==> src/rtl/conv_frame_ctrl.sv <==
// Frame sequencer for a 3x3 Sobel convolution stage.
// Counts incoming pixels, gates the line-buffer shift and flags complete windows.
module conv_frame_ctrl #(
  parameter int IMG_W = 640,
  parameter int IMG_H = 480
) (
  input  logic                     iCLK,
  input  logic                     rst_n,
  input  logic                     start,
  input  logic                     mode_vert,
  input  logic                     abort,
  input  logic                     iDVAL,
  output logic                     conv_clken,
  output logic                     vertical,
  output logic                     win_valid,
  output logic [$clog2(IMG_W)-1:0] col,
  output logic [$clog2(IMG_H)-1:0] row,
  output logic                     busy,
  output logic                     frame_done,
  output logic                     overrun_err
);

  localparam int CW = $clog2(IMG_W);
  localparam int RW = $clog2(IMG_H);

  localparam logic [CW-1:0] COL_LAST = CW'(IMG_W - 1);
  localparam logic [CW-1:0] COL_WIN0 = CW'(2);
  localparam logic [RW-1:0] ROW_LAST = RW'(IMG_H - 1);
  localparam logic [RW-1:0] ROW_WIN0 = RW'(2);

  typedef enum logic [1:0] {IDLE, FILL, RUN, DONE} state_t;

  state_t state;
  logic   accept;
  logic   last_col;
  logic   last_pixel;

  // The pixel presented alongside abort is dropped, so it never reaches the line buffer.
  assign busy       = (state == FILL) || (state == RUN);
  assign accept     = iDVAL && busy && !abort;
  assign conv_clken = accept;
  assign win_valid  = accept && (row >= ROW_WIN0) && (col >= COL_WIN0);
  assign last_col   = (col == COL_LAST);
  assign last_pixel = last_col && (row == ROW_LAST);

  // NOTE: sequential state uses non-blocking assignments so every register samples
  // pre-edge values regardless of statement order inside the block.
  always_ff @(posedge iCLK or negedge rst_n) begin
    if (!rst_n) begin
      state       <= IDLE;
      col         <= '0;
      row         <= '0;
      vertical    <= 1'b0;
      frame_done  <= 1'b0;
      overrun_err <= 1'b0;
    end else begin
      frame_done  <= 1'b0;
      overrun_err <= start && busy;
      case (state)
        IDLE: begin
          if (start) begin
            state    <= FILL;
            vertical <= mode_vert;
            col      <= '0;
            row      <= '0;
          end
        end
        FILL, RUN: begin
          if (abort) begin
            state <= IDLE;
          end else if (accept) begin
            col <= last_col ? '0 : col + 1'b1;
            if (last_col)
              row <= (row == ROW_LAST) ? '0 : row + 1'b1;
            if (state == FILL && row == ROW_WIN0 && col == COL_WIN0)
              state <= RUN;
            if (state == RUN && last_pixel) begin
              state      <= DONE;
              frame_done <= 1'b1;
            end
          end
        end
        DONE:    state <= IDLE;
        default: state <= IDLE;
      endcase
    end
  end

endmodule
==> config.mk <==
export PLATFORM = ihp-sg13g2
export DESIGN_NAME = conv_frame_ctrl
export DESIGN_NICKNAME = d
export VERILOG_FILES = /design/src/rtl/conv_frame_ctrl.sv
export SDC_FILE = /design/constraint.sdc
export NUM_CORES = 1
export LEC_CHECK = 0
export BUFFER_PORTS_ARGS = -buffer_cell sg13g2_buf_2
export CAP_MARGIN = 20
export CORE_ASPECT_RATIO = 1.5
export CORE_MARGIN = 20
export CORE_UTILIZATION = 25
export CTS_CLUSTER_DIAMETER = 80
export CTS_CLUSTER_SIZE = 6
export DETAILED_ROUTE_END_ITERATION = 10
export PLACE_DENSITY = 0.47
export SLEW_MARGIN = 40
export SYNTH_ARGS = -nofsm -noshare
export SYNTH_HDL_FRONTEND = slang
export SYNTH_SLANG_ARGS = --single-unit
==> constraint.sdc <==
create_clock -name iCLK -period 1.3 [get_ports iCLK]
set_input_delay 0.065 -clock iCLK [delete_from_list [all_inputs] [get_ports iCLK]]
set_output_delay 0.065 -clock iCLK [all_outputs]
set_load 0.005 [all_outputs]
# Yosys cells after proc, flatten, opt, wreduce, memory -nomap -nowiden
# Cells that the tools add are included.
# Widths: inputs -> output; s select.
# totals
regBits	24
inputBits	6
out_inout_bits	25
# op_classes
n_addsub	2
magnitude_cmp	2
eq_ne	13
n_mux	21
n_reduce_logical	18
# ops
operator	n
$mux 9	5
$mux 10	4
$pmux 10 s2	1
$pmux 9 s2	1
$add 10x1->10 const B	1
$eq 10x10->1 const B	1
$eq 10x2->1 const B	1
$ge 10x2->1 const B	1
$mux 2	5
$add 9x1->9 const B	1
$eq 9x2->1 const B	1
$eq 9x9->1 const B	1
$ge 9x2->1 const B	1
$logic_and 1x1->1	9
$ne 2x2->1 const B	4
$pmux 2 s3	1
$reduce_and 5->1	1
$eq 2x2->1 const B	2
$mux 1	4
$ne 4x4->1 const B	1
$reduce_and 4->1	1
$ne 3x3->1 const B	1
$reduce_and 3->1	1
$eq 2x1->1 const B	1
6 further kinds	6

# Depth between registers and ports, before layout
# Gate-level depths: netlist (run 1).
# logic_depth
word_depth	8
ltp_mapped	6

# Worst setup path before layout (run 1)
# OpenSTA, ideal clock, no wires.
# synth_timing
kind	register to register
startpoint	register col[1]
endpoint	register row[6]
setup_ns	0.120
t_arrival_ns	1.053
t_required_ns	1.180
slack_ns	0.126
stages_incl_launch_ff	7
synth_period_minus_slack_ns	1.174
cell_sequence	dfrbpq_1 and4_1 nand4_1 buf_2 o21ai_1 a21oi_1 nand2b_1
# synth_via
elab_chain_cells	3
# synth_rtl
element	line_no	text
from (decl)	16	output logic [$clog2(IMG_W)-1:0] col,
from (signal assigned)	72	col <= last_col ? '0 : col + 1'b1;
$eq 10x10->1	43	assign last_col = (col == COL_LAST);
$ne 2x2->1 (no line)	-	
$reduce_and 5->1 (no line)	-	
to (signal assigned)	74	row <= (row == ROW_LAST) ? '0 : row + 1'b1;
to (decl)	17	output logic [$clog2(IMG_H)-1:0] row,
# No other way between the ends.
# A chain may end at the register's enable or synchronous reset.

# Final worst setup path (run 1)
# layout_timing
startpoint	register col[3]
endpoint	register state[0]
# layout_via
elab_chain_cells	7
word_cells_on_any_way	11
cone_classes	eq/ne (3); mux (4); reduce/logical (4)
# layout_rtl
element	line_no	text
$eq 10x10->1	43	
$logic_and 1x1->1	44	assign last_pixel = last_col && (row == ROW_LAST);
$logic_and 1x1->1	77	if (state == RUN && last_pixel) begin
$mux 2	77	
$mux 2	71	end else if (accept) begin
$mux 2	69	if (abort) begin
$pmux 2 s3	59	case (state)
to (signal assigned)	62	state <= FILL;
to (signal assigned)	70	state <= IDLE;
to (signal assigned)	78	state <= DONE;
to (decl)	33	state_t state;
# Several ways; a longest one is shown, not always the timed one. The select of a mux whose other input is x is not followed.

==> results of run 1 <==
## through the flow
step           cell area [um^2]  util (%)  hold slack (ns)  total power [mW]  instances
6_report                   2870      31.9           0.0370              1.47        201
2_1_floorplan              2380         -            0.118              1.11        148
3_5_place_dp               2760      30.7            0.198              1.18        194
4_1_cts                    2850      31.7           0.0305              1.48        200
3_3_place_gp               2760      30.7            0.195              1.18        194
5_1_grt                    2870      31.9           0.0313              1.52        201
## what timing repair did
| item | 4_1_cts | 5_1_grt |
|---|---|---|
| hold buffers | 1 | 0 |
| endpoints found under the setup margin | 0 | 13 |
| gates resized for setup | 0 | 2 |
| hold endpoints to repair | 1 | 0 |
| setup buffers | 0 | 1 |
## layer usage
layer	vias up	part of all wire (%)
Metal1	648	-
Metal2	590	58
Metal3	12	41
Metal4	0	0.91
Metal5	-	0
## state kept, by name (all words and copies together) (netlist names)
signal	flops
col	10
frame_done	1
overrun_err	1
row	9
state	2
vertical	1
## cell usage after synthesis
master | n | area (um^2)
a21oi_1 | 5 | 45.4
a22oi_1 | 3 | 32.5
and2_1 | 3 | 27.2
and4_1 | 3 | 43.5
buf_1 | 2 | 14.5
buf_2 | 1 | 9.07
buf_4 | 1 | 14.5
dfrbpq_1 | 24 | 1180
inv_1 | 7 | 38.1
inv_2 | 1 | 7.26
mux2_1 | 1 | 18.1
nand2_1 | 13 | 94.3
nand2_2 | 1 | 10.9
nand2b_1 | 4 | 36.3
nand3_1 | 5 | 45.4
nand3b_1 | 4 | 50.8
nand4_1 | 8 | 87.1
nor2_1 | 21 | 152
nor2b_1 | 4 | 36.3
nor3_1 | 6 | 54.4
nor4_1 | 6 | 65.3
nor4_2 | 1 | 21.8
o21ai_1 | 8 | 72.6
or2_1 | 1 | 9.07
or3_1 | 1 | 12.7
or4_1 | 2 | 29.0
xnor2_1 | 8 | 116
xor2_1 | 4 | 58.1
## path summary, 6_finish.rpt
path	endpoint	slack, ns	depth (start not counted)
max in group asynchronous	frame_done	0.90	2
min reg2reg	vertical	0.32	1
max reg2reg	state[0]	0.11	6
max	state[0]	0.11	6
min	overrun_err	0.04	2
min in group asynchronous	row[1]	0.10	1
## layout make-up
cell class              instances  area, um^2
flip-flops and latches         24        1180
inverters                       8        45.4
fillers                       623        6110
clock buffers                   5        72.6
multi-input cells             112        1120
repair buffers                 52         450
## power by group through the flow
stage          Combinational (mW)  Sequential [mW]  Clock (mW)
2_1_floorplan              0.0573             1.05           0
3_3_place_gp                0.129             1.05           0
3_5_place_dp                0.129             1.05           0
4_1_cts                     0.132             1.03       0.318
5_1_grt                     0.145             1.03       0.341
6_report                    0.130             1.03       0.306
## cell families (layout without fill, tap and decap cells)
group                     after synthesis  in the layout  share of synthesized area [%]
xor gates and xnor gates               12             12                           7.32
AOI/OAI and AO/OA                      16             16                           6.33
and+or+nand+nor                        83             83                           32.6
muxes                                   1              1                          0.763
buffers and inverters                  12             65                           3.51
DFF                                    24             24                           49.4
==> out/metrics.cfg, run 1 <==
[die]
pin_count = 31
tapCellCount = 0
num_rows = 30
die_w_um = 120
die_h_um = 159
core_um2 = 8980
initial_core_util_pct = 26.5
die-area_um2 = 19100

[route]
wl_metal2_um = 3200
wl_metal3_um = 2230
drtIter0Drc = 84
first_pass_iters = 4
wl_um = 5480
postRouteAntennaNets = 0
dr_total_vias = 1250
wl_metal4_um = 50
drc = 0
avgRoutedWirePerCell_um = 27.2
avgViaCountPerCell = 6.22

[worst_setup_path]
required_ns = 1.37
worstSetupStartpointType = register
worstSetupEndpointType = register
critPathMaxStageDelay_ns = 0.21
crit_path_start = col[3]
crit_chain = and4_1 > nand4_1 > buf_2 > or2_1 > nor4_1 > nand3b_1
crit_type = register to register
reg2reg_from = col[3]
crit_fanout = 8
arrival_ns = 1.26
cp_num_buf_inv = 1
crit_slowest_cell = and4_1
cpLargestDelayFamily = simple AND/OR/NAND/NOR gates

[global_routing]
grt_use_metal2_pct = 11.1
busiest_layer = Metal2
grt_first_pass_wirelength_um = 8630
grt_use_metal4_pct = 0
overflow = 0
use_metal3_pct = 6.08
grt_max_degree = 9
antenna_found_initial = 0
grt_pass1_vias = 1263
grt.total_usage_pct = 4.16

[final_layout]
drive_gt1_share_pct = 20.4
layout_common_cells = 31 x buf_2, 24 x dfrbpq_1, 21 x nor2_1, 19 x buf_1, 13 x nand2_1
layout_commonest_cell = buf_2
area_delta_synth_final_pct = 20.5
layout.nets = 209
antenna_cells = 0

[pwr]
power_frac_comb_pct = 8.9
netSwitchingPower_mw = 0.249
leakagePower_nw = 387
p_int_mw = 1.22
ir_drop_mv = 4.30
p_per_area_nw_per_um2 = 513
switching_share_pct = 16.9
seqPwrFrac_pct = 70.3
clockPowerShare_pct = 20.9

[cts]
cts_root_buf = buf_4
clk_latency_ns = 0.19
cts_tree = built
clockBufferDepth = 2
htreeDepth = 2
clkSlewWorstSetupHoldPaths_ns = 0.05
clock-sinks = 24
cts_buffers = 5

[timing]
fmax_ghz = 0.840
fin_skew_ns = 0.00104
maxSlewHeadroom_pct = 90.9
finalSetupViolCount = 0
slew_viol_final = 0
rsz0062_at_grt = false
drv_fanout = 0
finalHoldViolCount = 0
fin_crit_ns = 1.19
tightest_slew_ns = 0.229
setup_tns_ns = 0
finalCritPeriodShare_pct = 91.5
setup_ws_ns = 0.110

[yosys]
syn_nets = 154
ys_ff_latch = 24
syn_inst = 148
syn_area_per_cell_um2 = 16.1
ys_seq_area_share_pct = 49.4
yosys_warnings = 1
synth_area_um2 = 2380
ys_types = 28

[placed_design]
dp_hpwl_um = 4460
gp_congestion = 0.502
pre_cts_ws_ns = 0.0449
port_buffers = 30

[hold_path]
hp-class = primary input to register
min-delay-start = start

[flow_run]
drv_cap = 0

[run_status]
status = completed

Note: power is estimated with default switching activity, not from simulation.
==> run 2, diff against run 1 <==
==> constraint.sdc (replaced) <==
create_clock -name iCLK -period 1.33 [get_ports iCLK]
set_input_delay 0.0665 -clock iCLK [delete_from_list [all_inputs] [get_ports iCLK]]
set_output_delay 0.0665 -clock iCLK [all_outputs]
set_load 0.005 [all_outputs]
==> run 2 against run 1 <==
Net effect: non-clock buffer count decreased by 3; hold slack better by 0.0042 ns; global-route usage is 0.19 points lower; first-iteration DRC count increased by 24%; critical path depth up 3; highest routed layer unchanged.
==> out/metrics.cfg, run 2 (synthesis results as in run 1) <==
[timing]
rsz0062_at_grt = false
maxSlewHeadroom_pct = 90.4  ; -0.42 points
drv_fanout = 0  ; unchanged
setup_ws_ns = 0.103  ; -0.00695 ns
finalSetupViolCount = 0  ; unchanged
slew_viol_final = 0  ; unchanged
finalCritPeriodShare_pct = 92.2
fin_skew_ns = 0.00261  ; +0.00157 ns
finalHoldViolCount = 0  ; unchanged
fmax_ghz = 0.815
hold_ws_ns = 0.0412  ; +0.00416 ns
tightest_slew_ns = 0.240  ; +0.0104 ns
fin_crit_ns = 1.23
setup_tns_ns = 0  ; unchanged

[pwr]
clockPowerShare_pct = 20.3  ; -0.6 points
leakagePower_nw = 390  ; +0.72%
switching_share_pct = 16.4  ; -0.57 points
power_frac_comb_pct = 8.8  ; about the same
seqPwrFrac_pct = 70.9  ; +0.6 points
p_per_area_nw_per_um2 = 502  ; -2.2%
p_int_mw = 1.19  ; -2.3%
ir_drop_mv = 2.62  ; -39%
netSwitchingPower_mw = 0.233  ; -6.2%

[die]
die_h_um = 159  ; unchanged
initial_core_util_pct = 26.5  ; unchanged
core_um2 = 8980  ; unchanged
die-area_um2 = 19100  ; unchanged
die_w_um = 120  ; unchanged
tapCellCount = 0  ; unchanged
pin_count = 31  ; unchanged
num_rows = 30  ; unchanged

[route]
drtIter0Drc = 104  ; +24%
avgRoutedWirePerCell_um = 26.8  ; -1.5%
wl_um = 5310  ; -3.0%
drc = 0  ; unchanged
postRouteAntennaNets = 0  ; unchanged
dr_total_vias = 1238  ; -0.96%
avgViaCountPerCell = 6.25  ; +0.54%
first_pass_iters = 4  ; unchanged

[global_routing]
grt_pass1_vias = 1288  ; +2.0%
overflow = 0  ; unchanged
grt.total_usage_pct = 3.97  ; -0.19 points
grt_first_pass_wirelength_um = 8320  ; -3.6%
grt_max_degree = 9  ; unchanged
antenna_found_initial = 0  ; unchanged

[run_status]
status = completed

[final_layout]
num-fill-cells = 622  ; -0.16%
reg.largest.list = col (10), row (9), state (2)
largest_register_ffs = 10  ; unchanged
drive_gt1_share_pct = 20.7  ; +0.31 points
regMostFlops = col
area_delta_synth_final_pct = 19.5
layout_commonest_cell = buf_2
antenna_cells = 0  ; unchanged
layout_common_cells = 32 x buf_2, 24 x dfrbpq_1, 21 x nor2_1, 15 x buf_1, 13 x nand2_1
layout.nets = 206  ; -1.4%

[cts]
cts_root_buf = buf_4
clk_latency_ns = 0.19  ; about the same
cts_buffers = 5  ; unchanged
clockBufferDepth = 2  ; unchanged
htreeDepth = 2  ; unchanged
cts_tree = built
clock-sinks = 24  ; unchanged
clkSlewWorstSetupHoldPaths_ns = 0.04  ; about the same

[worst_setup_path]
crit_fanout = 6  ; -2
worstSetupEndpointType = primary output
cpMostUsedCell = buf_2
critPathMaxStageDelay_ns = 0.37  ; +0.16 ns
crit_type = primary input to primary output
reg2reg_from = col[3]
crit_chain = dlygate4sd3_1 > buf_2 > nor2b_1 > buf_1 > nand2_2 > inv_2 > o21ai_1 > nor2_1 > buf_2
arrival_ns = 1.16  ; -0.10 ns
worstSetupStartpointType = primary input
required_ns = 1.26  ; -0.11 ns
crit_slowest_cell = dlygate4sd3_1
ff2ff_path_depth = 6  ; unchanged
r2r_setup_slack_ns = 0.12  ; about the same
r2r-end = state[0]

[hold_path]
holdPathEnd = overrun_err
hp-class = primary input to register
hold_depth = 2  ; unchanged
min-delay-start = start

[placed_design]
gp_congestion = 0.503  ; +0.20%
port_buffers = 30  ; unchanged
pre_cts_ws_ns = 0.0896  ; +0.0447 ns
dp_hpwl_um = 4270  ; -4.3%

[flow_run]
drv_cap = 0  ; unchanged

run 2: cell types whose count changed in the layout (fill, tap and decap cells not counted):
cell,previous run,this run
buf_1,19,15
buf_2,31,32
nor2b_1,3,4
nor2b_2,1,0
run 2: stage by stage:
step	power (mW)	utilization, %	cell area (um^2)	instances
after floorplan	1.09	-	2380	148
after global placement	1.15	30.4	2730	190
final	1.43	31.7	2840	198
after CTS	1.44	31.4	2820	196
after detailed placement	1.15	30.4	2730	190
after global routing	1.48	31.7	2840	198
run 2: what timing repair did:
action	4_1_cts	5_1_grt
setup buffers	0	2
hold endpoints to repair	1	0
gates resized for setup	0	2
endpoints found under the setup margin	0	7
hold buffers	1	0
run 2: power by group through the flow:
| stage | registers [mW] | logic, mW | clock network [mW] |
|---|---|---|---|
| 2_1_floorplan | 1.03 | 0.0560 | 0 |
| 3_3_place_gp | 1.02 | 0.125 | 0 |
| 3_5_place_dp | 1.02 | 0.125 | 0 |
| 4_1_cts | 1.01 | 0.128 | 0.303 |
| 5_1_grt | 1.01 | 0.140 | 0.330 |
| 6_report | 1.01 | 0.126 | 0.290 |
run 2: area by class of cell:
cell class,instances,area (um^2),area share (%)
Multi-Input combinational cell,112,1120,39.4
Inverter,8,45.4,1.60
Timing Repair Buffer,49,430,15.1
Clock buffer,5,72.6,2.55
Sequential cell,24,1180,41.4
run 2: how the worst max path moves through the flow:
stage / from / endpoint / slack, ns / cells after the start
3_3_place_gp: col[1] / state[0] / 0.10 / 6
6_report: abort / win_valid / 0.10 / 9
2_1_floorplan: col[1] / row[6] / 0.16 / 6
3_5_place_dp: col[1] / row[5] / 0.09 / 5
5_1_grt: col[1] / state[0] / 0.003 / 6
4_1_cts: col[1] / row[5] / 0.07 / 5
run 2: critical path: cells and delay by family:
kind                   cells  cell delay [ns]
AOI/OAI and AO/OA          1             0.06
and+or+nand+nor            3             0.29
buffers and inverters      5             0.76
run 2: per-layer routing:
metal	global-route usage, %	wire [um]	up-vias
Metal1	-	-	641
Metal4	0	155	0
Metal2	10.6	2980	574
Metal5	0	0	-
Metal3	5.80	2180	23
==> run 3, diff against run 2 <==
--- a/config.mk
+++ b/config.mk
@@ -5,7 +5,7 @@
 export SDC_FILE = /design/constraint.sdc
 export NUM_CORES = 1
 export LEC_CHECK = 0
-export BUFFER_PORTS_ARGS = -buffer_cell sg13g2_buf_2
+export BUFFER_PORTS_ARGS = -buffer_cell sg13g2_buf_4
 export CAP_MARGIN = 20
 export CORE_ASPECT_RATIO = 1.5
 export CORE_MARGIN = 20
==> constraint.sdc (replaced) <==
create_clock -name iCLK -period 1.5 [get_ports iCLK]
set_input_delay 0.075 -clock iCLK [delete_from_list [all_inputs] [get_ports iCLK]]
set_output_delay 0.075 -clock iCLK [all_outputs]
set_load 0.005 [all_outputs]
==> run 3 against run 2 <==
Net effect: via count fell by 0.89%; total power fell by 10%; non-clock buffer count fell by 7; first-iteration DRC count rose by 15%; critical path depth fell by 2; sequential cell count did not move; setup slack improved by 0.018 ns; utilization rose by 1.1 points; critical path type is now primary input to register; largest cell class unchanged; highest routed layer unchanged.
==> out/metrics.cfg, run 3 (synthesis results as in run 1) <==
[cts]
hold_buffers = 0  ; -1
clockBufferDepth = 2  ; unchanged
cts_buffers = 5  ; unchanged
cts_tree = built
post-cts-setup-buffer-count = 0  ; unchanged
clk_latency_ns = 0.19  ; about the same
cts_root_buf = buf_4
clock-sinks = 24  ; unchanged
htreeDepth = 2  ; unchanged
clkSlewWorstSetupHoldPaths_ns = 0.05  ; about the same
cts_resized = 0  ; unchanged

[worst_setup_path]
arrival_ns = 1.45  ; +0.29 ns
crit_chain = dlygate4sd3_1 > buf_4 > nor2b_1 > a22oi_1 > nor4_2 > nand3_1 > a21oi_1
critPathMaxStageDelay_ns = 0.37  ; about the same
crit_path_start = abort
worstSetupEndpointType = register
worstSetupStartpointType = primary input
r2r_setup_slack_ns = 0.16  ; +0.04 ns
crit_slowest_cell = dlygate4sd3_1
cpLargestDelayFamily = simple AND/OR/NAND/NOR gates
cp_num_buf_inv = 2  ; -3
crit_type = primary input to register
crit_fanout = 8  ; +2
required_ns = 1.57  ; +0.31 ns
reg2reg_from = col[2]

[global_routing]
grt_max_degree = 9  ; unchanged
grt_first_pass_wirelength_um = 8360  ; +0.52%
overflow = 0  ; unchanged
grt.total_usage_pct = 4.01  ; +0.032 points
antenna_found_initial = 0  ; unchanged
grt_pass1_vias = 1283  ; -0.39%

[timing]
drv_fanout = 0  ; unchanged
finalSetupViolCount = 0  ; unchanged
hold_ws_ns = 0.0357  ; -0.00552 ns
setup_ws_ns = 0.121  ; +0.0179 ns
setup_tns_ns = 0  ; unchanged
finalHoldViolCount = 0  ; unchanged
fin_skew_ns = 0.00463  ; +0.00202 ns
finalCritPeriodShare_pct = 91.9
tightest_slew_ns = 0.378  ; +0.138 ns
fin_crit_ns = 1.38
rsz0062_at_grt = false
fmax_ghz = 0.725
slew_viol_final = 0  ; unchanged
maxSlewHeadroom_pct = 84.9  ; -5.5 points

[final_layout]
antenna_cells = 0  ; unchanged
finish.instance_area_um2 = 2940  ; +3.6%
layout_commonest_cell = buf_4
drive_gt1_share_pct = 19.9  ; -0.81 points
num-fill-cells = 619  ; -0.48%
layout.nets = 199  ; -3.4%
largest_register_ffs = 10  ; unchanged
layout_common_cells = 35 x buf_4, 24 x dfrbpq_1, 21 x nor2_1, 13 x nand2_1, 11 x buf_1
regMostFlops = col
reg.largest.list = col (10), row (9), state (2)
final_util_pct = 32.8  ; +1.1 points
layoutNonFillerInstCount = 191  ; -3.5%
area_delta_synth_final_pct = 23.8

[placed_design]
placedCellCount = 185  ; -2.6%
pre_cts_ws_ns = 0.184  ; +0.0945 ns
placed_area_um2 = 2860  ; +4.7%
gp_congestion = 0.506  ; +0.44%
port_buffers = 30  ; unchanged
dp_hpwl_um = 4240  ; -0.85%

[route]
drc = 0  ; unchanged
wl_metal4_um = 186  ; +20%
postRouteAntennaNets = 0  ; unchanged
drtIter0Drc = 120  ; +15%
dr_total_vias = 1227  ; -0.89%
avgViaCountPerCell = 6.42  ; +2.7%
avgRoutedWirePerCell_um = 27.6  ; +3.0%
wl_um = 5280  ; -0.60%
wl_metal2_um = 2930  ; -1.8%
wl_metal3_um = 2170  ; -0.41%
first_pass_iters = 4  ; unchanged

[pwr]
clockPowerShare_pct = 20.5  ; +0.2 points
seqPwrFrac_pct = 70.0  ; -0.9 points
ir_drop_mv = 7.53  ; +190%
netSwitchingPower_mw = 0.213  ; -8.7%
p_per_area_nw_per_um2 = 435  ; -13%
leakagePower_nw = 386  ; -1.1%
power_frac_comb_pct = 9.5  ; +0.7 points
finalPower_mw = 1.28  ; -10%
switching_share_pct = 16.6  ; +0.27 points
p_int_mw = 1.07  ; -11%

[flow_run]
drv_cap = 0  ; unchanged

[hold_path]
min-delay-start = start
hp-class = primary input to register

[run_status]
status = completed

[die]
tapCellCount = 0  ; unchanged
core_um2 = 8980  ; unchanged
die-area_um2 = 19100  ; unchanged
num_rows = 30  ; unchanged
pin_count = 31  ; unchanged
die_h_um = 159  ; unchanged
initial_core_util_pct = 26.5  ; unchanged
die_w_um = 120  ; unchanged

## run 3: cell types whose count changed in the layout (fill, tap and decap cells not counted)
cell   change
buf_4     +29
buf_2     -32
buf_1      -4
## run 3: worst paths after layout
kind                       depth (start not counted)           to
min in group asynchronous                          1       col[8]
min reg2reg                                        1     vertical
max                                                7       row[5]
max reg2reg                                        6     state[0]
min                                                2  overrun_err
max in group asynchronous                          2       col[0]
## run 3: final cells by class
type | count | area, um^2 | area share, %
Multi-Input combinational cell | 112 | 1120 | 38.0
Inverter | 8 | 45.4 | 1.54
Clock buffer | 5 | 72.6 | 2.46
Timing Repair Buffer | 42 | 532 | 18.1
Sequential cell | 24 | 1180 | 39.9
## run 3: power by group through the flow
stage	registers, mW	clock network (mW)	logic, mW
2_1_floorplan	0.913	0	0.0496
3_3_place_gp	0.908	0	0.122
3_5_place_dp	0.908	0	0.122
4_1_cts	0.896	0.272	0.122
5_1_grt	0.896	0.293	0.135
6_report	0.896	0.262	0.122
## run 3: worst register-to-register path, stage by stage, from the launching register on
cell	delay, ns
dfrbpq_1	0.25
and4_1	0.24
nand4_1	0.13
buf_1	0.17
or2_1	0.14
nor4_1	0.18
nand3b_1	0.12
## run 3: layer usage
metal | GRT usage, % | vias to the layer above | share of wire (%)
Metal5 | 0 | - | 0
Metal3 | 5.78 | 34 | 41
Metal1 | - | 626 | -
Metal4 | 0 | 0 | 3.5
Metal2 | 10.8 | 567 | 55
